Note: the PDK is modified. The flow below ran on IHP SG13G2 with a modified .lib file, in which the cells' delays, pin capacitances and power were randomly rescaled. The results are therefore not those of the original IHP SG13G2. The other PDK files (.lef, .gds, wire RC) are unchanged.

$ cat src/rtl/led_seq_ctrl.sv
// led_seq_ctrl: sequencer for the LED-pattern ROM. Walks the ROM address
// through a programmable window (up or down), one step per prescaler period
// in RUN or one step per step pulse in PAUSE, and registers the ROM output
// onto the LEDs. A decouple hold parks everything while the partition is
// reconfigured and re-primes the ROM pipeline on release.
//
// Optional build macro: LED_SEQ_PWM_EN adds a duty[3:0] input and a 4-bit
// PWM counter that dims the registered LED value.
//
// state     | meaning
// ----------+----------------------------------------------------------
// ST_IDLE   | stopped, ROM disabled, LEDs dark
// ST_PRIME  | ROM enabled for 2 cycles to fill the read pipeline
// ST_RUN    | free-running, advance on prescaler terminal count
// ST_PAUSE  | frozen prescaler, advance only on step
// ST_DECOUP | partition under reconfiguration, everything held
module led_seq_ctrl #(
  parameter int PRESCALE = 50000000,
  parameter int CNT_W    = 26
) (
  input  logic        clk,
  input  logic        rst,
  input  logic        start,
  input  logic        stop,
  input  logic        step,
  input  logic        dir,
  input  logic [11:0] addr_lo,
  input  logic [11:0] addr_hi,
  input  logic        decouple,
  input  logic [3:0]  rom_data,
`ifdef LED_SEQ_PWM_EN
  input  logic [3:0]  duty,
`endif
  output logic        rom_en,
  output logic [11:0] rom_addr,
  output logic [3:0]  led,
  output logic        tick,
  output logic        busy
);

  typedef enum logic [2:0] {
    ST_IDLE,
    ST_PRIME,
    ST_RUN,
    ST_PAUSE,
    ST_DECOUP
  } state_t;

  localparam logic [CNT_W-1:0] PRESC_LAST = CNT_W'(PRESCALE - 1);

  state_t            state_q, state_d;
  logic              saved_pause_q, saved_pause_d;  // 1: return to PAUSE, 0: RUN
  logic              prime_q, prime_d;              // second PRIME cycle
  logic [CNT_W-1:0]  presc_q, presc_d;
  logic [11:0]       addr_q, addr_d;
  logic [3:0]        led_q, led_d;
  logic              tick_q, tick_d;
  logic              advance;
  logic              win_bad;
  logic [11:0]       next_addr;
  logic [11:0]       load_addr;

  // An inverted window pins the address to addr_lo.
  assign win_bad   = addr_lo > addr_hi;
  assign load_addr = (win_bad || !dir) ? addr_lo : addr_hi;

  // Next address for one advance, wrapping inside the window and snapping
  // back to the entry bound when the current address lies outside it.
  always_comb begin
    next_addr = addr_q;
    if (win_bad) begin
      next_addr = addr_lo;
    end else if (!dir) begin
      if (addr_q < addr_lo || addr_q >= addr_hi) next_addr = addr_lo;
      else                                        next_addr = addr_q + 12'd1;
    end else begin
      if (addr_q > addr_hi || addr_q <= addr_lo) next_addr = addr_hi;
      else                                        next_addr = addr_q - 12'd1;
    end
  end

  // Next-state, prescaler, address and LED capture; decouple outranks
  // stop, which outranks start, step and the prescaler.
  always_comb begin
    state_d       = state_q;
    saved_pause_d = saved_pause_q;
    prime_d       = 1'b0;
    presc_d       = presc_q;
    led_d         = led_q;
    advance       = 1'b0;
    case (state_q)
      ST_IDLE: begin
        led_d = 4'd0;
        if (start) begin
          state_d       = ST_PRIME;
          saved_pause_d = 1'b0;
        end
      end
      ST_PRIME: begin
        if (decouple) begin
          state_d = ST_DECOUP;
        end else if (prime_q) begin
          state_d = saved_pause_q ? ST_PAUSE : ST_RUN;
          presc_d = '0;
        end else begin
          prime_d = 1'b1;
        end
      end
      ST_RUN: begin
        led_d = rom_data;
        if (decouple) begin
          state_d = ST_DECOUP;
        end else if (stop) begin
          state_d       = ST_PAUSE;
          saved_pause_d = 1'b1;
        end else if (presc_q == PRESC_LAST) begin
          advance = 1'b1;
          presc_d = '0;
        end else begin
          presc_d = presc_q + 1'b1;
        end
      end
      ST_PAUSE: begin
        led_d = rom_data;
        if (decouple) begin
          state_d = ST_DECOUP;
        end else if (stop) begin
          state_d = ST_IDLE;
        end else if (start) begin
          state_d       = ST_RUN;
          saved_pause_d = 1'b0;
          presc_d       = '0;
        end else if (step) begin
          advance = 1'b1;
        end
      end
      ST_DECOUP: begin
        if (!decouple) state_d = ST_PRIME;
      end
      default: begin
        state_d = ST_IDLE;
      end
    endcase
  end

  // Address register input: load on start from IDLE, step on advance.
  always_comb begin
    addr_d = addr_q;
    tick_d = advance;
    if (state_q == ST_IDLE && start) addr_d = load_addr;
    else if (advance)                addr_d = next_addr;
  end

  // Sequencer registers.
  always_ff @(posedge clk or posedge rst) begin
    if (rst) begin
      state_q       <= ST_IDLE;
      saved_pause_q <= 1'b0;
      prime_q       <= 1'b0;
      presc_q       <= '0;
      addr_q        <= 12'd0;
      led_q         <= 4'd0;
      tick_q        <= 1'b0;
    end else begin
      state_q       <= state_d;
      saved_pause_q <= saved_pause_d;
      prime_q       <= prime_d;
      presc_q       <= presc_d;
      addr_q        <= addr_d;
      led_q         <= led_d;
      tick_q        <= tick_d;
    end
  end

  assign rom_en   = (state_q == ST_PRIME) || (state_q == ST_RUN) || (state_q == ST_PAUSE);
  assign rom_addr = addr_q;
  assign tick     = tick_q;
  assign busy     = state_q != ST_IDLE;

`ifdef LED_SEQ_PWM_EN
  logic [3:0] pwm_q, pwm_d;

  // PWM counter runs only while the pattern is live; DECOUP freezes it.
  always_comb begin
    pwm_d = pwm_q;
    if (state_q == ST_RUN || state_q == ST_PAUSE) pwm_d = pwm_q + 4'd1;
  end

  // PWM counter register.
  always_ff @(posedge clk or posedge rst) begin
    if (rst) pwm_q <= 4'd0;
    else     pwm_q <= pwm_d;
  end

  assign led = led_q & {4{pwm_q < duty}};
`else
  assign led = led_q;
`endif

endmodule

$ cat config.mk
export PLATFORM = ihp-sg13g2
export DESIGN_NAME = led_seq_ctrl
export DESIGN_NICKNAME = d
export VERILOG_FILES = /design/src/rtl/led_seq_ctrl.sv
export SDC_FILE = /design/constraint.sdc
export NUM_CORES = 1
export LEC_CHECK = 0
export BUFFER_PORTS_ARGS = -buffer_cell sg13g2_buf_2
export CORE_MARGIN = 20
export CORE_UTILIZATION = 50
export DETAILED_ROUTE_END_ITERATION = 16
export GPL_TIMING_DRIVEN = 0
export LIB_FILES = /design/modified/sg13g2_stdcell_typ_1p20V_25C.lib
export PLACE_DENSITY = 0.7
export SLEW_MARGIN = 20
export SYNTH_ARGS = -nofsm -noshare
export SYNTH_HDL_FRONTEND = slang
export SYNTH_SLANG_ARGS = --single-unit
export TNS_END_PERCENT = 30
$ cat constraint.sdc
create_clock -name clk -period 1.62 [get_ports clk]
set_input_delay 0.081 -clock clk [delete_from_list [all_inputs] [get_ports clk]]
set_output_delay 0.081 -clock clk [all_outputs]
set_load 0.01 [all_outputs]
$ cat ihp-sg13g2_excerpts/config.mk
# From ihp-sg13g2/config.mk (excerpt)
# A value set with ?= is a default, which the design's own settings replace.
export DONT_USE_CELLS += \
sg13g2_lgcp_1 \
sg13g2_sighold \
sg13g2_slgcp_1 \
sg13g2_dfrbp_2
export IO_PLACER_V ?= Metal2
export IO_PLACER_H ?= Metal3
export MIN_ROUTING_LAYER    ?= Metal2
export MAX_ROUTING_LAYER    ?= Metal5
$ cat ihp-sg13g2_excerpts/tech.lef
# From ihp-sg13g2/lef/sg13g2_tech.lef (excerpt)
LAYER Metal1
  TYPE ROUTING ;
  DIRECTION HORIZONTAL ;
  PITCH 0.42 ;
  WIDTH 0.16 ;
END Metal1
LAYER Metal2
  TYPE ROUTING ;
  DIRECTION VERTICAL ;
  PITCH 0.48 ;
  WIDTH 0.20 ;
END Metal2
LAYER Metal3
  TYPE ROUTING ;
  DIRECTION HORIZONTAL ;
  PITCH 0.42 ;
  WIDTH 0.20 ;
END Metal3
LAYER Metal4
  TYPE ROUTING ;
  DIRECTION VERTICAL ;
  PITCH 0.48 ;
  WIDTH 0.20 ;
END Metal4
LAYER Metal5
  TYPE ROUTING ;
  DIRECTION HORIZONTAL ;
  PITCH 0.42 ;
  WIDTH 0.20 ;
END Metal5
# From ihp-sg13g2/lef/sg13g2_stdcell.lef (excerpt)
SITE CoreSite
  CLASS CORE ;
  SIZE 0.48 BY 3.78 ;
END CoreSite
$ cat ihp-sg13g2_excerpts/setRC.tcl
# From ihp-sg13g2/setRC.tcl (excerpt)
# kohm/um and pF/um, for estimates until the routed wires are extracted.
set_layer_rc -layer Metal2 -resistance 2.53519E-03 -capacitance 1.69121E-04
set_layer_rc -layer Metal3 -resistance 1.54329E-03 -capacitance 1.82832E-04
set_layer_rc -layer Metal4 -resistance 6.31424E-04 -capacitance 1.66454E-04
set_layer_rc -layer Metal5 -resistance 6.84051E-04 -capacitance 8.57431E-05
set_wire_rc -signal -resistance 2.07259E-03 -capacitance 1.73072E-04
set_wire_rc -clock -resistance 2.48603E-03 -capacitance 1.44812E-04
$ cat ihp-sg13g2_excerpts/modified/cells.lib
/* modified .lib (not the original values) */
/* An excerpt, not the whole library; the values are the modified ones that the flow read. It holds,
   for a selection of cell families, the type with the most total area after synthesis (run 1). Some
   cells of the worst setup path after layout (run 1) are included. Delay tables are given for some
   arcs of that path, cut to the rows and columns near its slews and loads. Where several tables fit
   an arc's edges, the slowest sets its delay; tables that set no delay on this path are left out.
   The other tables are samples, cut to their first index points. Other cells, attributes and tables
   are omitted. */
/* /design/modified/sg13g2_stdcell_typ_1p20V_25C.lib (modified) */
library (sg13g2_stdcell_typ_1p20V_25C) {
  delay_model : table_lookup;
  capacitive_load_unit (1,pf);
  leakage_power_unit : "1pW";
  time_unit : "1ns";
  voltage_unit : "1V";
  nom_voltage : 1.2;
  power_lut_template (POWER_7x7ds1) {
    variable_1 : input_transition_time;
    variable_2 : total_output_net_capacitance;
  }
  lu_table_template (TIMING_DELAY_7x7ds1) {
    variable_1 : input_net_transition;
    variable_2 : total_output_net_capacitance;
  }
  power_lut_template (passive_POWER_7x1ds1) {
    variable_1 : input_transition_time;
  }
  cell (sg13g2_a21o_1) {
    area : 12.7008;
    pin (X) {
      direction : "output";
      function : "((A1*A2)+B1)";
      timing () {
        related_pin : "A1";
        timing_sense : positive_unate;
        timing_type : combinational;
        when : "!B1";
        cell_fall (TIMING_DELAY_7x7ds1) {
          index_1 ("0.0186, 0.0966, 0.174");
          index_2 ("0.001, 0.0234");
          values ( \
            "0.0809875, 0.13699", \
            "0.107284, 0.163882", \
            "0.124963, 0.183111" \
          );
        }
      }
    }
    pin (A1) {
      direction : "input";
      capacitance : 0.00307087;
      rise_capacitance : 0.00306228;
      fall_capacitance : 0.00307946;
    }
    pin (A2) {
      direction : "input";
      capacitance : 0.00317229;
      rise_capacitance : 0.00322207;
      fall_capacitance : 0.00312251;
    }
    pin (B1) {
      direction : "input";
      capacitance : 0.00297374;
      rise_capacitance : 0.00304643;
      fall_capacitance : 0.00290106;
    }
  }
  cell (sg13g2_a221oi_1) {
    area : 14.5152;
    cell_leakage_power : 233.627;
    pin (Y) {
      direction : "output";
      function : "!((A1*A2)+(B1*B2)+C1)";
    }
    pin (A1) {
      direction : "input";
      capacitance : 0.0033522;
      rise_capacitance : 0.00332361;
      fall_capacitance : 0.00338079;
    }
    pin (A2) {
      direction : "input";
      capacitance : 0.00339279;
      rise_capacitance : 0.00344736;
      fall_capacitance : 0.00333823;
    }
    pin (B1) {
      direction : "input";
      capacitance : 0.00330472;
      rise_capacitance : 0.00329532;
      fall_capacitance : 0.00331412;
    }
    pin (B2) {
      direction : "input";
      capacitance : 0.00341327;
      rise_capacitance : 0.00348633;
      fall_capacitance : 0.00334021;
    }
    pin (C1) {
      direction : "input";
      capacitance : 0.00322717;
      rise_capacitance : 0.00331471;
      fall_capacitance : 0.00313963;
    }
  }
  cell (sg13g2_and2_1) {
    area : 9.072;
    cell_leakage_power : 158.251;
    pin (X) {
      direction : "output";
      function : "(A*B)";
      timing () {
        related_pin : "A";
        timing_sense : positive_unate;
        timing_type : combinational;
        cell_rise (TIMING_DELAY_7x7ds1) {
          index_1 ("0.0186, 0.0966, 0.174");
          index_2 ("0.001, 0.0234, 0.039");
          values ( \
            "0.0497231, 0.101311, 0.134089", \
            "0.0738654, 0.126184, 0.158904", \
            "0.0897082, 0.142646, 0.175536" \
          );
        }
      }
    }
    pin (A) {
      direction : "input";
      capacitance : 0.00236458;
      rise_capacitance : 0.00236626;
      fall_capacitance : 0.00236289;
    }
    pin (B) {
      direction : "input";
      capacitance : 0.00235859;
      rise_capacitance : 0.00240823;
      fall_capacitance : 0.00230895;
    }
  }
  cell (sg13g2_buf_8) {
    area : 23.5872;
    cell_leakage_power : 609.567;
    pin (X) {
      direction : "output";
      function : "A";
      timing () {
        related_pin : "A";
        timing_sense : positive_unate;
        timing_type : combinational;
        cell_fall (TIMING_DELAY_7x7ds1) {
          index_1 ("0.0186, 0.0966, 0.174");
          index_2 ("0.001, 0.1872, 0.312");
          values ( \
            "0.0529543, 0.108011, 0.138014", \
            "0.0841663, 0.140239, 0.170292", \
            "0.104947, 0.162837, 0.192903" \
          );
        }
      }
    }
    pin (A) {
      direction : "input";
      capacitance : 0.0101076;
      rise_capacitance : 0.0102764;
      fall_capacitance : 0.00993881;
    }
  }
  cell (sg13g2_dfrbpq_1) {
    area : 48.9888;
    cell_leakage_power : 852.562;
    pin (Q) {
      direction : "output";
      function : "IQ";
    }
    pin (CLK) {
      direction : "input";
      capacitance : 0.00340671;
      rise_capacitance : 0.0036523;
      fall_capacitance : 0.00312018;
      internal_power () {
        rise_power (passive_POWER_7x1ds1) {
          index_1 ("0.0186, 0.0966, 0.174");
          values ( \
            "0.0141399, 0.0136454, 0.0136792" \
          );
        }
      }
    }
    pin (D) {
      direction : "input";
      capacitance : 0.00174613;
      rise_capacitance : 0.00173372;
      fall_capacitance : 0.00175856;
    }
    pin (RESET_B) {
      direction : "input";
      capacitance : 0.00625659;
      rise_capacitance : 0.00626881;
      fall_capacitance : 0.00624641;
    }
    ff (IQ,IQN) {
      clear : "RESET_B'";
      clocked_on : "CLK";
      next_state : "D";
    }
  }
  cell (sg13g2_dfrbpq_2) {
    area : 50.8032;
    pin (Q) {
      direction : "output";
      function : "IQ";
      timing () {
        related_pin : "CLK";
        timing_sense : non_unate;
        timing_type : rising_edge;
        cell_fall (TIMING_DELAY_7x7ds1) {
          index_1 ("0.0186, 0.0966, 0.174");
          index_2 ("0.001, 0.0468, 0.078");
          values ( \
            "0.156788, 0.215419, 0.248374", \
            "0.192111, 0.250674, 0.283665", \
            "0.215907, 0.274465, 0.30746" \
          );
        }
      }
    }
    pin (CLK) {
      direction : "input";
      capacitance : 0.00341824;
      rise_capacitance : 0.00366426;
      fall_capacitance : 0.00313122;
    }
    pin (D) {
      direction : "input";
      capacitance : 0.00175063;
      rise_capacitance : 0.0017384;
      fall_capacitance : 0.00176289;
    }
    pin (RESET_B) {
      direction : "input";
      capacitance : 0.00631079;
      rise_capacitance : 0.00632353;
      fall_capacitance : 0.00630017;
    }
    ff (IQ,IQN) {
      clear : "RESET_B'";
      clocked_on : "CLK";
      next_state : "D";
    }
  }
  cell (sg13g2_inv_1) {
    area : 5.4432;
    cell_leakage_power : 47.8824;
    pin (Y) {
      direction : "output";
      function : "!(A)";
      timing () {
        related_pin : "A";
        timing_sense : negative_unate;
        timing_type : combinational;
        cell_rise (TIMING_DELAY_7x7ds1) {
          index_1 ("0.0186, 0.0966");
          index_2 ("0.001, 0.0234, 0.039");
          values ( \
            "0.0242663, 0.100178, 0.151202", \
            "0.0470034, 0.150307, 0.203364" \
          );
        }
      }
    }
    pin (A) {
      direction : "input";
      capacitance : 0.0031542;
      rise_capacitance : 0.00321112;
      fall_capacitance : 0.00309728;
    }
  }
  cell (sg13g2_mux2_1) {
    area : 18.144;
    cell_leakage_power : 231.559;
    pin (X) {
      direction : "output";
      function : "(!S*A0)+(S*A1)";
    }
    pin (A0) {
      direction : "input";
      capacitance : 0.00308641;
      rise_capacitance : 0.00313354;
      fall_capacitance : 0.00303927;
    }
    pin (A1) {
      direction : "input";
      capacitance : 0.00320192;
      rise_capacitance : 0.00324886;
      fall_capacitance : 0.00315498;
    }
    pin (S) {
      direction : "input";
      capacitance : 0.00560584;
      rise_capacitance : 0.00565721;
      fall_capacitance : 0.00555447;
    }
  }
  cell (sg13g2_mux2_2) {
    area : 19.9584;
    pin (X) {
      direction : "output";
      function : "(!S*A0)+(S*A1)";
      timing () {
        related_pin : "S";
        timing_sense : negative_unate;
        timing_type : combinational;
        when : "(A0 * !A1)";
        cell_fall (TIMING_DELAY_7x7ds1) {
          index_1 ("0.0186, 0.0966");
          index_2 ("0.001, 0.0468");
          values ( \
            "0.180755, 0.269566", \
            "0.218448, 0.307544" \
          );
        }
      }
    }
    pin (A0) {
      direction : "input";
      capacitance : 0.00307701;
      rise_capacitance : 0.00312082;
      fall_capacitance : 0.00303319;
    }
    pin (A1) {
      direction : "input";
      capacitance : 0.00319155;
      rise_capacitance : 0.00323552;
      fall_capacitance : 0.00314758;
    }
    pin (S) {
      direction : "input";
      capacitance : 0.00559682;
      rise_capacitance : 0.00564835;
      fall_capacitance : 0.00554528;
    }
  }
  cell (sg13g2_nand2_1) {
    area : 7.2576;
    pin (Y) {
      direction : "output";
      function : "!(A*B)";
      timing () {
        related_pin : "B";
        timing_sense : negative_unate;
        timing_type : combinational;
        cell_fall (TIMING_DELAY_7x7ds1) {
          index_1 ("0.0186, 0.0966");
          index_2 ("0.001, 0.0234");
          values ( \
            "0.0262957, 0.0961313", \
            "0.0447708, 0.123795" \
          );
        }
      }
    }
    pin (A) {
      direction : "input";
      capacitance : 0.00303023;
      rise_capacitance : 0.00307402;
      fall_capacitance : 0.00298643;
    }
    pin (B) {
      direction : "input";
      capacitance : 0.00312703;
      rise_capacitance : 0.00325083;
      fall_capacitance : 0.00300321;
    }
  }
  cell (sg13g2_nand2b_1) {
    area : 9.072;
    cell_leakage_power : 207.075;
    pin (Y) {
      direction : "output";
      function : "!(!A_N*B)";
    }
    pin (A_N) {
      direction : "input";
      capacitance : 0.00235429;
      rise_capacitance : 0.00238571;
      fall_capacitance : 0.00232287;
    }
    pin (B) {
      direction : "input";
      capacitance : 0.00317664;
      rise_capacitance : 0.0033009;
      fall_capacitance : 0.00305239;
    }
  }
  cell (sg13g2_nor2_1) {
    area : 7.2576;
    cell_leakage_power : 96.1913;
    pin (Y) {
      direction : "output";
      function : "!(A+B)";
    }
    pin (A) {
      direction : "input";
      capacitance : 0.00343597;
      rise_capacitance : 0.00340376;
      fall_capacitance : 0.00346817;
    }
    pin (B) {
      direction : "input";
      capacitance : 0.00329854;
      rise_capacitance : 0.00338183;
      fall_capacitance : 0.00321523;
    }
  }
  cell (sg13g2_nor4_2) {
    area : 21.7728;
    pin (Y) {
      direction : "output";
      function : "!(A+B+C+D)";
      timing () {
        related_pin : "C";
        timing_sense : negative_unate;
        timing_type : combinational;
        cell_rise (TIMING_DELAY_7x7ds1) {
          index_1 ("0.0186, 0.0966, 0.174");
          index_2 ("0.001, 0.0468, 0.078");
          values ( \
            "0.0768513, 0.307865, 0.462796", \
            "0.0967386, 0.329808, 0.485208", \
            "0.110107, 0.35021, 0.505811" \
          );
        }
      }
    }
    pin (A) {
      direction : "input";
      capacitance : 0.00650753;
      rise_capacitance : 0.00643236;
      fall_capacitance : 0.0065827;
    }
    pin (B) {
      direction : "input";
      capacitance : 0.00646039;
      rise_capacitance : 0.00644079;
      fall_capacitance : 0.00647998;
    }
    pin (C) {
      direction : "input";
      capacitance : 0.00640943;
      rise_capacitance : 0.00644117;
      fall_capacitance : 0.00637769;
    }
    pin (D) {
      direction : "input";
      capacitance : 0.00625339;
      rise_capacitance : 0.00646211;
      fall_capacitance : 0.00604466;
    }
  }
  cell (sg13g2_o21ai_1) {
    area : 9.072;
    cell_leakage_power : 110.177;
    pin (Y) {
      direction : "output";
      function : "!((A1+A2)*B1)";
      timing () {
        related_pin : "A1";
        timing_sense : negative_unate;
        timing_type : combinational;
        cell_rise (TIMING_DELAY_7x7ds1) {
          index_1 ("0.0186, 0.0966");
          index_2 ("0.001, 0.0234");
          values ( \
            "0.0741941, 0.248226", \
            "0.105837, 0.284196" \
          );
        }
      }
      internal_power () {
        related_pin : "B1";
        rise_power (POWER_7x7ds1) {
          index_1 ("0.0186, 0.0966");
          index_2 ("0.001, 0.0234");
          values ( \
            "0.00119104, 0.00155222", \
            "0.00108318, 0.00138622" \
          );
        }
      }
    }
    pin (A1) {
      direction : "input";
      capacitance : 0.00421444;
      rise_capacitance : 0.00433023;
      fall_capacitance : 0.00409865;
    }
    pin (A2) {
      direction : "input";
      capacitance : 0.00417575;
      rise_capacitance : 0.00440942;
      fall_capacitance : 0.00394207;
    }
    pin (B1) {
      direction : "input";
      capacitance : 0.00401204;
      rise_capacitance : 0.00412453;
      fall_capacitance : 0.00389955;
    }
  }
  cell (sg13g2_or3_1) {
    area : 12.7008;
    pin (X) {
      direction : "output";
      function : "(A+B+C)";
      timing () {
        related_pin : "A";
        timing_sense : positive_unate;
        timing_type : combinational;
        cell_fall (TIMING_DELAY_7x7ds1) {
          index_1 ("0.0186, 0.0966");
          index_2 ("0.001, 0.0234, 0.039");
          values ( \
            "0.171525, 0.268203, 0.317059", \
            "0.206365, 0.303243, 0.35256" \
          );
        }
      }
    }
    pin (A) {
      direction : "input";
      capacitance : 0.00217915;
      rise_capacitance : 0.00218804;
      fall_capacitance : 0.00217027;
    }
    pin (B) {
      direction : "input";
      capacitance : 0.00212321;
      rise_capacitance : 0.00215408;
      fall_capacitance : 0.00209234;
    }
    pin (C) {
      direction : "input";
      capacitance : 0.00201859;
      rise_capacitance : 0.00209949;
      fall_capacitance : 0.0019377;
    }
  }
  cell (sg13g2_or4_1) {
    area : 14.5152;
    cell_leakage_power : 193.61;
    pin (X) {
      direction : "output";
      function : "(A+B+C+D)";
    }
    pin (A) {
      direction : "input";
      capacitance : 0.00217379;
      rise_capacitance : 0.00218486;
      fall_capacitance : 0.00216273;
    }
    pin (B) {
      direction : "input";
      capacitance : 0.00209761;
      rise_capacitance : 0.00212709;
      fall_capacitance : 0.00206813;
    }
    pin (C) {
      direction : "input";
      capacitance : 0.00207009;
      rise_capacitance : 0.00211291;
      fall_capacitance : 0.00202727;
    }
    pin (D) {
      direction : "input";
      capacitance : 0.00200112;
      rise_capacitance : 0.00208872;
      fall_capacitance : 0.00191353;
    }
  }
  cell (sg13g2_xnor2_1) {
    area : 14.5152;
    cell_leakage_power : 186.976;
    pin (Y) {
      direction : "output";
      function : "!(A^B)";
      internal_power () {
        related_pin : "B";
        rise_power (POWER_7x7ds1) {
          index_1 ("0.0186, 0.0966");
          index_2 ("0.001, 0.0234");
          values ( \
            "0.00676146, 0.00673336", \
            "0.00647485, 0.00660885" \
          );
        }
      }
    }
    pin (A) {
      direction : "input";
      capacitance : 0.00489096;
      rise_capacitance : 0.00491983;
      fall_capacitance : 0.00486208;
    }
    pin (B) {
      direction : "input";
      capacitance : 0.00442683;
      rise_capacitance : 0.00444536;
      fall_capacitance : 0.0044083;
    }
  }
  cell (sg13g2_xor2_1) {
    area : 14.5152;
    pin (X) {
      direction : "output";
      function : "(A^B)";
      timing () {
        related_pin : "A";
        timing_sense : positive_unate;
        timing_type : combinational;
        when : "!B";
        cell_fall (TIMING_DELAY_7x7ds1) {
          index_1 ("0.0186, 0.0966, 0.174");
          index_2 ("0.001, 0.0234");
          values ( \
            "0.0832741, 0.14173", \
            "0.110753, 0.170173", \
            "0.129222, 0.190288" \
          );
        }
      }
    }
    pin (A) {
      direction : "input";
      capacitance : 0.00499838;
      rise_capacitance : 0.00505788;
      fall_capacitance : 0.00493889;
    }
    pin (B) {
      direction : "input";
      capacitance : 0.00446798;
      rise_capacitance : 0.00453859;
      fall_capacitance : 0.00439737;
    }
  }
}
Results with the modified .lib:
# After elaboration in Yosys (flattened, before gate mapping)
# Cells that the tools add are included.
# totals
inputBits	35
wordCells	95
reg_bits	48
out_inout_bits	19
# classes
add_sub_neg	3
reduce_logical	17
magnitude_cmp	5
n_mux	45
n_eq_ne	18
# ops
cell	count
two-way mux 26 bit	8
two-way mux 12 bit	7
case mux 26 bit (3 select lines)	1
two-way mux 3 bit	9
adder 26 x 1 -> 26 bit (second input constant)	1
equality test 26 bit (second input constant)	1
greater-than comparator 12 bit	2
!= test 2 bit (second input constant)	10
two-way mux 1 bit	16
case mux 3 bit (5 select lines)	1
adder 12 x 1 -> 12 bit (second input constant)	1
greater-or-equal comparator 12 bit	1
less-or-equal comparator 12 bit	1
less-than comparator 12 bit	1
subtractor 12 x 1 -> 12 bit (second input constant)	1
AND reduction 5 bit	2
nonzero test 3 bit	3
case mux 4 bit (2 select lines)	1
AND reduction 8 bit	1
equality test 3 x 2 -> 1 bit (second input constant)	2
!= test 3 bit (second input constant)	2
logical OR 1 bit	5
!= test 4 bit (second input constant)	1
nonzero test 2 bit	2
other kinds (8)	8

# Depth between registers and ports, before layout
# Gate-level depths: netlist (run 1).
# depth
depth_word	7
ltp_mapped	14
mapped_depth_nobuf	10

# Least setup slack after synthesis (run 1)
# Ideal clock, no wire load.
# synth_timing
path_type	register -> register
from	register addr_q[7], in the netlist rom_addr[7]
to	register addr_q[8], in the netlist rom_addr[8]
setup_ns	0.109
required_ns	1.511
arrival_ns	1.429
synth_period_minus_slack_ns	1.538
setup_slack_ns	0.082
n_path_buf	2
stages_incl_launch_ff	12
cell_sequence	dfrbpq_1 -> buf_16 -> inv_8 -> a221oi_1 -> nand2b_1 -> or2_2 -> a221oi_1 -> nand2_2 -> buf_8 -> or4_1 -> nand3_1 -> a21o_1
# synth_between
elab_chain_len	7
elab_cells_between_ends	14
cone_classes	2 x add/sub; 4 x order compare; 6 x mux; 2 x reduce/logical
# synth_rtl
item	line	text
from (decl)	55	logic [11:0] addr_q, addr_d;
from (signal assigned)	169	addr_q <= addr_d;
less-than comparator 12 bit (tied with other cells)	74	if (addr_q < addr_lo || addr_q >= addr_hi) next_addr = addr_lo;
logical OR 1 bit (on tied branches)	74, 77	
two-way mux 12 bit (on tied branches)	74, 77	
two-way mux 12 bit *	73	end else if (!dir) begin
two-way mux 12 bit *	71	if (win_bad) begin
two-way mux 12 bit *	151	else if (advance) addr_d = next_addr;
two-way mux 12 bit *	150	if (state_q == ST_IDLE && start) addr_d = load_addr;
# Every way passes the cells marked *; elsewhere a longest branch is shown, timed or not. The select of a mux whose other input is x is not followed.
# A chain may end at the register's enable or synchronous reset.

# Final worst setup path (run 1)
# layout_timing
from	register addr_q[6], in the netlist rom_addr[6]
to	register addr_q[7], in the netlist rom_addr[7]
# Same word-level chain as after synthesis.

# Use of the excerpt's cells after synthesis (run 1)
# synth_cells_by_type
cell	count	area_um2
dfrbpq_1	48	2351.5
o21ai_1	85	771.1
xnor2_1	23	333.8
nand2b_1	36	326.6
nand2_1	40	290.3
nor2_1	39	283.0
buf_8	11	259.5
a221oi_1	17	246.8
mux2_1	12	217.7
xor2_1	15	217.7
inv_1	36	196.0
and2_1	17	154.2
a21o_1	11	139.7
mux2_2	7	139.7
nor4_2	4	87.1
or4_1	4	58.1
or3_1	3	38.1
other types (24)	194	2113.0
all cells	602	8223.9

# Worst setup path after layout (run 1), arc by arc
# With extracted wires. A load is pins plus wire; the timer also models wire resistance, so a delay can differ from the table's value at that load.
# layout_launch
path_type	register -> register
launch_clk_at_ns	0.1986
# layout_arcs
cell	arc	edge_in_out	input_wire_delay_ns	input_transition_ns	fanout	load_cap_pF	arc_delay_ns
dfrbpq_2	CLK->Q	rise->fall	0.0000	0.0430	3	0.0186	0.1902
buf_4	A->X	fall->fall	0.0003	0.0387	3	0.0268	0.0755
buf_8	A->X	fall->fall	0.0002	0.0290	8	0.0405	0.0687
xor2_1	A->X	fall->fall	0.0002	0.0251	1	0.0090	0.1064
nor4_2	C->Y	fall->rise	0.0001	0.0744	1	0.0039	0.1057
nand2_1	B->Y	rise->fall	0.0000	0.0828	2	0.0152	0.0905
or3_1	A->X	fall->fall	0.0003	0.0874	2	0.0072	0.2290
a21o_1	A1->X	fall->fall	0.0000	0.0584	2	0.0122	0.1223
nand2_2	B->Y	fall->rise	0.0002	0.0473	2	0.0185	0.0458
buf_2	A->X	rise->rise	0.0002	0.0400	1	0.0137	0.0720
buf_8	A->X	rise->rise	0.0002	0.0327	5	0.0507	0.0683
mux2_2	S->X	rise->fall	0.0013	0.0317	1	0.0058	0.1963
o21ai_1	A1->Y	fall->rise	0.0000	0.0460	1	0.0059	0.1235
o21ai_1	A1->Y	rise->fall	0.0000	0.1032	1	0.0086	0.1222
# layout_capture
arrival_ns	1.8185
required_ns	1.6971
setup_slack_ns	-0.1214

Results with the modified .lib:
==> results.ini, run 1 <==
[power_and_ir_drop]
p_leak_nw = 648.0
power_w = 0.006109
power_density_nw_per_um2 = 634.8
ir_worst_vdd_uv = 13780

[critical_path]
worstSetupStartpointType = flop
crit_required_ns = 1.70
critPathMaxStageDelay_ns = 0.23
crit_arrival_ns = 1.82
crit_type = flop to flop
path_cells = buf_4 -> buf_8 -> xor2_1 -> nor4_2 -> nand2_1 -> or3_1 -> a21o_1 -> nand2_2 -> buf_2 -> buf_8 -> mux2_2 -> o21ai_1 -> o21ai_1
cp_max_fo = 8
critPathCaptureType = flop
cpMaxStageDelayCell = or3_1

[routing]
maxUsedRoutingLayer = Metal5
wl_metal2_mm = 10.27
drcViolationCount = 0
dr.pass1.iters = 4
dr_wl_metal3_mm = 8.477
wl_per_cell_um = 27.79
vias = 4965
wl_mm = 20.23
vias_per_cell = 6.820
first_iter_violations = 420
ant_nets = 0
wl_metal4_mm = 1.469

[synth]
syn-instance-count = 602
synthesis.area_um2 = 8225
synth_seq_cells = 48
synth_flop_cell = dfrbpq_1
synth.distinct_cells = 41
syn_area_per_cell_um2 = 13.66
yosys_warnings = 1
seq_area_frac_synth_pct = 28.59
syn_nets = 637

[global_routing]
grt_pass1_wl_mm = 31.08
globalRouteTotalUtil_pct = 9.461
grt_max_degree = 9
grt-ovfl-total = 0
antenna_found_initial = 0
grt_pass1_vias = 4689

[cells_and_area]
synthToLayoutAreaGrowth_pct = 17.01
layout-drive-gt1-share_pct = 21.84
num-nets-final = 765
final_common_cell = o21ai_1
final_util_pct = 60.42
antenna_cells = 0
final_cell_mix = 85 x o21ai_1, 65 x buf_1, 59 x buf_2
final_cell_area_um2 = 9624

[status]
violations = setup timing
status = finished, violations left

[clocking]
cts_made_buffers = 9
cts_hold_buf = 0
cts.sinks = 48
clock_latency_ns = 0.20
cts_tree = done
htree_levels = 3
cts_root_buf = buf_4
clk_path_buf_depth = 2
clk_pin_slew_ns = 0.04

[floorplan]
row_count = 33
fp.coreArea_um2 = 15930
ios = 54
die_w_um = 168.3
tap_cells = 0
start_util_pct = 51.64
dieArea_um2 = 28310
die_h_um = 168.3

[timing]
setup_viol = 12
relSlewSlack_pct = 89.43
rsz0062_at_grt = true
report.final.slew_viol_count = 0
drv_fanout = 0
finalCritPeriodShare_pct = 107.5
setup_slack_ns = -0.1215
hold_viol = 0
worst_pin_slew_ns = 0.2650
fmaxAchievable_mhz = 574.2
finClkSkew_ns = 0.005399
min_period_ns = 1.741

[placement]
dpl.hpwl_mm = 15.07
portBuffers = 42
place_area_um2 = 8860
place_congestion = 0.5195

[job]
maxCapViolCount = 0

[min_path]
hold_class = primary input to flop

[path summary, 6_finish.rpt]
path	endpoint	depth (start not counted)	startpoint	slack, ns
max in group asynchronous	saved_pause_q	5	rst	0.75
worst min-delay path	led[2]	3	rom_data[2]	0.06
worst min register to register	led[3]	2	led[3]	0.29
worst max-delay path	rom_addr[7]	13	rom_addr[6]	-0.12
worst max register to register	rom_addr[7]	13	rom_addr[6]	-0.12
min in group asynchronous	state_q[2]	3	rst	0.34
[registers in the layout, indices dropped and copies added (netlist names)]
signal / cells
presc_q: 26
rom_addr: 12
led: 4
state_q: 3
prime_q: 1
saved_pause_q: 1
tick: 1
[layer usage]
layer   vias up  track usage, %
Metal5        -               0
Metal4        2          0.2579
Metal3      276           13.84
Metal2     2291           25.17
Metal1     2396               -
[report_power, final]
group | internal [W] | switching [W]
clock | 0.000187 | 0.000296
combinational | 0.00148 | 0.00148
sequential | 0.00247 | 0.000192
total | 0.00414 | 0.00197
[timing repair]
item,CTS,global route
resized for setup,40,41
endpoints found under the setup margin,24,32
setup buffers,24,26
pin swaps,24,30
[logic make-up after synthesis]
logic type,share of synthesized area [%]
simple gates,28.44
mux,4.346
compound gates,19.94
buf+inv,11.98
xor+xnor,6.707
flops,28.59
[cell usage after synthesis (2+ instances only)]
| cell type | number | area, um^2 |
|---|---|---|
| a21o_1 | 11 | 139.7 |
| a21oi_1 | 26 | 235.9 |
| a21oi_2 | 2 | 29.03 |
| a221oi_1 | 17 | 246.8 |
| a22oi_1 | 20 | 217.0 |
| and2_1 | 17 | 154.2 |
| and3_1 | 7 | 88.91 |
| and4_1 | 8 | 116.1 |
| buf_1 | 13 | 94.35 |
| buf_16 | 2 | 90.72 |
| buf_2 | 7 | 63.50 |
| buf_4 | 15 | 217.7 |
| buf_8 | 11 | 259.5 |
| dfrbpq_1 | 48 | 2351 |
| inv_1 | 36 | 196.0 |
| mux2_1 | 12 | 217.7 |
| mux2_2 | 7 | 139.7 |
| nand2_1 | 40 | 290.3 |
| nand2_2 | 2 | 21.77 |
| nand2b_1 | 36 | 326.6 |
| nand3_1 | 20 | 181.4 |
| nand3b_1 | 4 | 50.80 |
| nand4_1 | 12 | 130.6 |
| nor2_1 | 39 | 283.0 |
| nor2b_1 | 26 | 235.9 |
| nor3_1 | 13 | 117.9 |
| nor4_1 | 9 | 97.98 |
| nor4_2 | 4 | 87.09 |
| o21ai_1 | 85 | 771.1 |
| or3_1 | 3 | 38.10 |
| or4_1 | 4 | 58.06 |
| xnor2_1 | 23 | 333.8 |
| xor2_1 | 15 | 217.7 |
[per-stage QoR]
stage	setup TNS [ns]	worst slack (ns)	cells	hold WS, ns
6_report	-0.7990	-0.1215	728	0.05927
5_1_grt	-1.858	-0.2140	728	0.04844
4_1_cts	-0.5701	-0.08261	710	0.04331
3_5_place_dp	-4.981	-0.4330	679	0.2641
3_3_place_gp	-15.21	-0.3219	644	0.2623
2_1_floorplan	0	0.08207	602	0.2041
[cell type report]
class,instances,area (um^2)
Multi-Input combinational cell,467,4952
Sequential cell,48,2373
Inverter,39,261.3
Buffer,41,587.9
Clock buffer,9,130.6
Fill cell,864,6303
Timing Repair Buffer,124,1319
[worst max-delay path, delay by kind of cell (launching register included)]
kind | cells | cell delay, ns
AO/OA/AOI/OAI | 3 | 0.36
XOR/XNOR | 1 | 0.11
buffers and inverters | 4 | 0.29
flip-flops | 1 | 0.19
multiplexers | 1 | 0.20
AND/OR/NAND/NOR | 4 | 0.48
Power figures use the tool's default switching activity.
==> run 2: changes to the inputs <==
CORE_UTILIZATION = 60   (was 50)
PLACE_DENSITY = 0.82   (was 0.7)
Results with the modified .lib:
==> run 2 against run 1 <==
Setup slack lost 0.010 ns. Global-route usage grew 1.7 points. Utilization grew 13 points. Maximum frequency shrank 0.58%. Sequential share of layout area shrank 0.17 points. Count of clock-buffer cells in the layout is the same. The flow still finishes with violations (setup timing). Worst hold slack gained 0.0022 ns. Cell count shrank 0.96%. Largest cell class unchanged. Die area shrank 13%.
==> results.ini, run 2 (synthesis results as in run 1) <==
[clocking]
clk_path_buf_depth = 2  ; unchanged
cts_made_buffers = 9  ; unchanged
cts_root_buf = buf_4  ; unchanged
clock_latency_ns = 0.20  ; about the same
cts_tree = done  ; unchanged
cts_hold_buf = 0  ; unchanged
cts.sinks = 48  ; unchanged
htree_levels = 3  ; unchanged
clk_pin_slew_ns = 0.05  ; was 0.04 ns

[routing]
vias = 5146  ; was 4965
wl_per_cell_um = 28.83  ; was 27.79 um
dr.pass1.iters = 5  ; was 4
vias_per_cell = 7.137  ; was 6.820
ant_nets = 0  ; unchanged
first_iter_violations = 694  ; was 420
wl_mm = 20.78  ; was 20.23 mm
drcViolationCount = 0  ; unchanged

[power_and_ir_drop]
switchingPower_w = 0.002030  ; was 0.001969 W
p_int_w = 0.004168  ; was 0.004139 W
p_leak_nw = 388.6  ; was 648.0 nW
ir_worst_vdd_uv = 8259  ; was 13780 uV
p_clk_share_pct = 7.9  ; about the same
p_sw_share_pct = 32.75  ; was 32.24%
sequentialPowerShare_pct = 42.6  ; was 43.6%
p_comb_share_pct = 49.5  ; was 48.5%
power_density_nw_per_um2 = 639.5  ; was 634.8 nW/um^2

[global_routing]
grt_pass1_vias = 4714  ; was 4689
grt_max_degree = 9  ; unchanged
globalRouteTotalUtil_pct = 11.17  ; was 9.461%
busiest_layer = Metal2  ; unchanged
grt_util_metal2_pct = 30.30  ; was 25.17%
use_metal4_pct = 0.7331  ; was 0.2579%
metal3_usage_pct = 15.52  ; was 13.84%
antenna_found_initial = 0  ; unchanged
grt_pass1_wl_mm = 31.40  ; was 31.08 mm
grt-ovfl-total = 0  ; unchanged

[timing]
finClkSkew_ns = 0.005223  ; was 0.005399 ns
setup_slack_ns = -0.1316  ; was -0.1215 ns
whs_ns = 0.06144  ; was 0.05927 ns
setup_viol = 12  ; unchanged
drv_fanout = 0  ; unchanged
worst_pin_slew_ns = 0.2416  ; was 0.2650 ns
fmaxAchievable_mhz = 570.9  ; was 574.2 MHz
finalCritPeriodShare_pct = 108.1  ; was 107.5%
relSlewSlack_pct = 90.37  ; was 89.43%
report.final.slew_viol_count = 0  ; unchanged
finalSetupTns_ns = -0.9087  ; was -0.7990 ns
rsz0062_at_grt = true  ; unchanged
min_period_ns = 1.752  ; was 1.741 ns
hold_viol = 0  ; unchanged

[critical_path]
critPathCaptureType = flop  ; unchanged
r2r-end = rom_addr[1]  ; was rom_addr[7]
cpMaxStageDelayCell = dfrbpq_2  ; was or3_1
endpoint = rom_addr[1]  ; was rom_addr[7]
crit_arrival_ns = 1.82  ; about the same
crit_start = rom_addr[6]  ; unchanged
crit_type = flop to flop  ; unchanged
crit_required_ns = 1.69  ; was 1.70 ns
worstSetupStartpointType = flop  ; unchanged
r2r_slack_ns = -0.13  ; was -0.12 ns
path_cells = buf_8 -> buf_16 -> xor2_1 -> nor4_2 -> nand2_2 -> or3_1 -> a21o_1 -> nand2_2 -> buf_8 -> buf_16 -> mux2_1 -> o21ai_1 -> nand3_1  ; was buf_4 -> buf_8 -> xor2_1 -> nor4_2 -> nand2_1 -> or3_1 -> a21o_1 -> nand2_2 -> buf_2 -> buf_8 -> mux2_2 -> o21ai_1 -> o21ai_1
critPathMaxStageDelay_ns = 0.20  ; was 0.23 ns
r2r_cells = 13  ; unchanged
rr_startpoint = rom_addr[6]  ; unchanged
cp_max_fo = 8  ; unchanged

[cells_and_area]
antenna_cells = 0  ; unchanged
largest_reg_flops = 26  ; unchanged
synthToLayoutAreaGrowth_pct = 17.82  ; was 17.01%
final_cell_area_um2 = 9691  ; was 9624 um^2
top_register = presc_q  ; unchanged
layout-drive-gt1-share_pct = 22.19  ; was 21.84%
final_util_pct = 73.26  ; was 60.42%
fillerInstances = 637  ; was 864
num-nets-final = 758  ; was 765
final_common_cell = o21ai_1  ; unchanged
final_cell_mix = 85 x o21ai_1, 61 x buf_2, 55 x buf_1  ; was 85 x o21ai_1, 65 x buf_1, 59 x buf_2

[floorplan]
start_util_pct = 62.18  ; was 51.64%
ios = 54  ; unchanged
row_count = 30  ; was 33
die_w_um = 157.1  ; was 168.3 um
fp.coreArea_um2 = 13230  ; was 15930 um^2
tap_cells = 0  ; unchanged
dieArea_um2 = 24670  ; was 28310 um^2
die_h_um = 157.1  ; was 168.3 um

[placement]
dpl.hpwl_mm = 15.24  ; was 15.07 mm
portBuffers = 42  ; unchanged
place_area_um2 = 8860  ; unchanged
place_congestion = 0.5218  ; was 0.5195

[min_path]
hold_class = primary input to flop  ; unchanged

[status]
status = finished, violations left  ; unchanged
violations = setup timing  ; unchanged

[job]
maxCapViolCount = 0  ; unchanged

run 2: cell types whose count changed in the layout (fill, tap and decap cells not counted), sizes merged:
cell	change
buf	-7
run 2: timing repair:
item,4_1_cts,5_1_grt
setup buffers,31,6
setup endpoints to repair,23,31
pin swaps,28,20
resized for setup,59,26
run 2: area by class of cell:
class / count / area (um^2) / area share, %
buffer: 44 / 704.0 / 7.265
inverter: 39 / 268.5 / 2.771
sequential: 48 / 2373 / 24.49
multi-input combinational: 467 / 4946 / 51.04
clock buffer: 9 / 130.6 / 1.348
timing repair buffer: 114 / 1268 / 13.09
run 2: how the worst min path moves through the flow:
stage,to,slack (ns),startpoint,cells past startpoint
2_1_floorplan,led[0],0.20,rom_data[0],2
3_3_place_gp,led[0],0.26,rom_data[0],3
3_5_place_dp,led[0],0.26,rom_data[0],3
4_1_cts,led[0],0.04,rom_data[0],3
5_1_grt,led[1],0.04,rom_data[1],3
6_report,led[2],0.06,rom_data[2],3
run 2: metrics by stage:
| stage | cells | total power, W | worst slack [ns] |
|---|---|---|---|
| 2_1_floorplan | 602 | 0.004430 | 0.08207 |
| 3_3_place_gp | 644 | 0.004952 | -0.2924 |
| 3_5_place_dp | 679 | 0.005117 | -0.4837 |
| 4_1_cts | 716 | 0.005954 | -0.06141 |
| 5_1_grt | 721 | 0.006435 | -0.2146 |
| 6_report | 721 | 0.006198 | -0.1316 |
run 2: metal layers:
layer | wire length [um] | vias up
Metal2 | 10240 | 2393
Metal5 | 21 | -
Metal1 | - | 2383
Metal3 | 8306 | 368
Metal4 | 2211 | 2
run 2: power by group through the flow:
stage	combinational [W]	clock, W	sequential, W
after floorplan	0.00180	0	0.00263
after global placement	0.00232	0	0.00263
after detailed placement	0.00249	0	0.00263
after CTS	0.00283	0.000500	0.00262
after global routing	0.00324	0.000541	0.00265
final	0.00307	0.000488	0.00264
run 2: worst max-delay path, delay by kind of cell (launching register included):
family / cells / cell delay, ns
multiplexers: 1 / 0.18
buffers and inverters: 4 / 0.26
XOR/XNOR: 1 / 0.11
AND/OR/NAND/NOR: 5 / 0.56
AO/OA/AOI/OAI: 2 / 0.30
flip-flops: 1 / 0.20
==> run 3: changes to the inputs <==
CORE_UTILIZATION = 55   (was 60)
CTS_CLUSTER_DIAMETER = 40   (was unset)
PLACE_DENSITY = 0.79   (was 0.82)
clock period = 1.5 ns   (was 1.62 ns; I/O delays follow)
Results with the modified .lib:
==> run 3 against run 2 <==
The flow still finishes with violations (setup timing). Die area rose by 6.7%. Flip-flop and latch count did not move. First-iteration DRC count fell by 57%. Wire length fell by 5.3%.
==> results.ini, run 3 (synthesis results as in run 1) <==
[routing]
vias = 4988  ; was 5146
ant_nets = 0  ; unchanged
first_iter_violations = 295  ; was 694
wl_per_cell_um = 27.10  ; was 28.83 um
wl_mm = 19.67  ; was 20.78 mm
drcViolationCount = 0  ; unchanged
vias_per_cell = 6.871  ; was 7.137
dr.pass1.iters = 5  ; unchanged

[power_and_ir_drop]
ir_worst_vdd_uv = 24600  ; was 8259 uV
p_leak_nw = 485.7  ; was 388.6 nW
power_density_nw_per_um2 = 678.3  ; was 639.5 nW/um^2
power_w = 0.006607  ; was 0.006198 W

[clocking]
cts_root_buf = buf_4  ; unchanged
cts_tree = done  ; unchanged
cts_made_buffers = 9  ; unchanged
clock_latency_ns = 0.20  ; about the same
cts.sinks = 48  ; unchanged
clk_pin_slew_ns = 0.05  ; about the same
clk_path_buf_depth = 2  ; unchanged
htree_levels = 3  ; unchanged

[critical_path]
r2r_slack_ns = -0.22  ; was -0.13 ns
critPathCaptureType = flop  ; unchanged
crit_type = flop to flop  ; unchanged
cpMaxStageDelayCell = or4_1  ; was dfrbpq_2
crit_required_ns = 1.60  ; was 1.69 ns
worstSetupStartpointType = flop  ; unchanged
r2r-end = rom_addr[4]  ; was rom_addr[1]
cp_max_fo = 8  ; unchanged
critPathMaxStageDelay_ns = 0.26  ; was 0.20 ns
r2r_cells = 13  ; unchanged
path_cells = buf_4 -> buf_8 -> nor2b_2 -> o21ai_1 -> o21ai_1 -> a22oi_1 -> a21o_1 -> nand2_2 -> buf_8 -> buf_16 -> and2_1 -> or4_1 -> a21o_1  ; was buf_8 -> buf_16 -> xor2_1 -> nor4_2 -> nand2_2 -> or3_1 -> a21o_1 -> nand2_2 -> buf_8 -> buf_16 -> mux2_1 -> o21ai_1 -> nand3_1
crit_arrival_ns = 1.82  ; about the same
rr_startpoint = rom_addr[6]  ; unchanged

[cells_and_area]
num-nets-final = 763  ; was 758
final_cell_mix = 85 x o21ai_1, 64 x buf_2, 54 x buf_1  ; was 85 x o21ai_1, 61 x buf_2, 55 x buf_1
final_cell_area_um2 = 9742  ; was 9691 um^2
largest_reg_flops = 26  ; unchanged
multiInputGateArea_um2 = 4970  ; was 4946 um^2
antenna_cells = 0  ; unchanged
top_register = presc_q  ; unchanged
register_area_um2 = 2375  ; was 2373 um^2
synthToLayoutAreaGrowth_pct = 18.44  ; was 17.82%
fillerInstances = 717  ; was 637
layout-drive-gt1-share_pct = 23.69  ; was 22.19%
final_common_cell = o21ai_1  ; unchanged
final_util_pct = 68.19  ; was 73.26%
layoutNonFillerInstCount = 726  ; was 721

[floorplan]
fp.coreArea_um2 = 14290  ; was 13230 um^2
start_util_pct = 57.57  ; was 62.18%
tap_cells = 0  ; unchanged
row_count = 31  ; was 30
dieArea_um2 = 26340  ; was 24670 um^2
die_h_um = 162.3  ; was 157.1 um
die_w_um = 162.3  ; was 157.1 um
ios = 54  ; unchanged

[placement]
portBuffers = 42  ; unchanged
dpl.hpwl_mm = 14.91  ; was 15.24 mm
place_area_um2 = 8867  ; was 8860 um^2
dp_cells = 680  ; was 679
place_congestion = 0.5499  ; was 0.5218

[timing]
finClkSkew_ns = 0.01215  ; was 0.005223 ns
finalCritPeriodShare_pct = 114.6  ; was 108.1%
setup_slack_ns = -0.2192  ; was -0.1316 ns
relSlewSlack_pct = 90.27  ; was 90.37%
report.final.slew_viol_count = 0  ; unchanged
fmaxAchievable_mhz = 581.7  ; was 570.9 MHz
min_period_ns = 1.719  ; was 1.752 ns
hold_viol = 0  ; unchanged
setup_viol = 14  ; was 12
worst_pin_slew_ns = 0.2439  ; was 0.2416 ns
drv_fanout = 0  ; unchanged
rsz0062_at_grt = true  ; unchanged

[min_path]
hold_path_startpoint = rom_data[2]  ; unchanged
min_path_cells = 3  ; unchanged
hold_class = primary input to flop  ; unchanged
hold_end = led[2]  ; unchanged

[global_routing]
grt_pass1_wl_mm = 30.23  ; was 31.40 mm
grt-ovfl-total = 0  ; unchanged
antenna_found_initial = 0  ; unchanged
globalRouteTotalUtil_pct = 9.816  ; was 11.17%
grt_pass1_vias = 4608  ; was 4714
grt_max_degree = 9  ; unchanged

[status]
violations = setup timing  ; unchanged
status = finished, violations left  ; unchanged

[job]
maxCapViolCount = 0  ; unchanged

-- run 3: changes by cell type in the layout (fill, tap and decap cells not counted), sizes merged --
cell  change
buf       +5
-- run 3: worst max-delay path: cells and delay by family (launching register included) --
kind                   cells  cell delay, ns
AOI/OAI and AO/OA          5            0.68
buffers and inverters      4            0.29
DFF                        1            0.18
and+or+nand+nor            4            0.46
-- run 3: stage by stage --
step	hold slack (ns)	worst slack (ns)	setup TNS (ns)
after global routing	0.05787	-0.2690	-3.286
final	0.05903	-0.2192	-1.941
after detailed placement	0.2628	-0.5442	-6.343
after CTS	0.04798	-0.1566	-1.518
after global placement	0.2572	-0.4283	-21.91
after floorplan	0.1981	-0.03793	-0.06332
-- run 3: metal layers --
metal	global-route usage [%]	routed length [um]	up-vias
Metal1	-	-	2388
Metal5	0	45	-
Metal4	0.5061	1632	4
Metal2	25.06	9333	2304
Metal3	14.99	8663	292
-- run 3: area by class of cell --
class | count | share of cell area [%]
plain buffers | 46 | 7.562
clock buffers | 9 | 1.341
inverters | 39 | 2.663
multi-input cells | 467 | 51.02
flip-flops and latches | 48 | 24.38
repair buffers | 117 | 13.04
-- run 3: timing repair --
| action | CTS | global route |
|---|---|---|
| setup endpoints to repair | 31 | 32 |
| hold buffers | 0 | 0 |
| gates resized for setup | 64 | 28 |
| setup buffers | 21 | 19 |
| gates cloned | 0 | 0 |
| pin swaps | 38 | 30 |
-- run 3: power breakdown --
group          switching (W)  internal (W)
registers           0.000172       0.00267
logic                0.00162       0.00162
clock network       0.000322      0.000202
total                0.00211       0.00450
-- run 3: how the worst max path moves through the flow --
stage                  from           to  slack (ns)  cells past startpoint
2_1_floorplan   rom_addr[7]  rom_addr[8]       -0.04                     11
3_5_place_dp   rom_addr[11]  rom_addr[1]       -0.54                     13
4_1_cts         rom_addr[7]  rom_addr[9]       -0.16                     11
5_1_grt         rom_addr[4]  rom_addr[9]       -0.27                     12
3_3_place_gp            rst  presc_q[19]       -0.43                      2
6_report        rom_addr[6]  rom_addr[4]       -0.22                     13
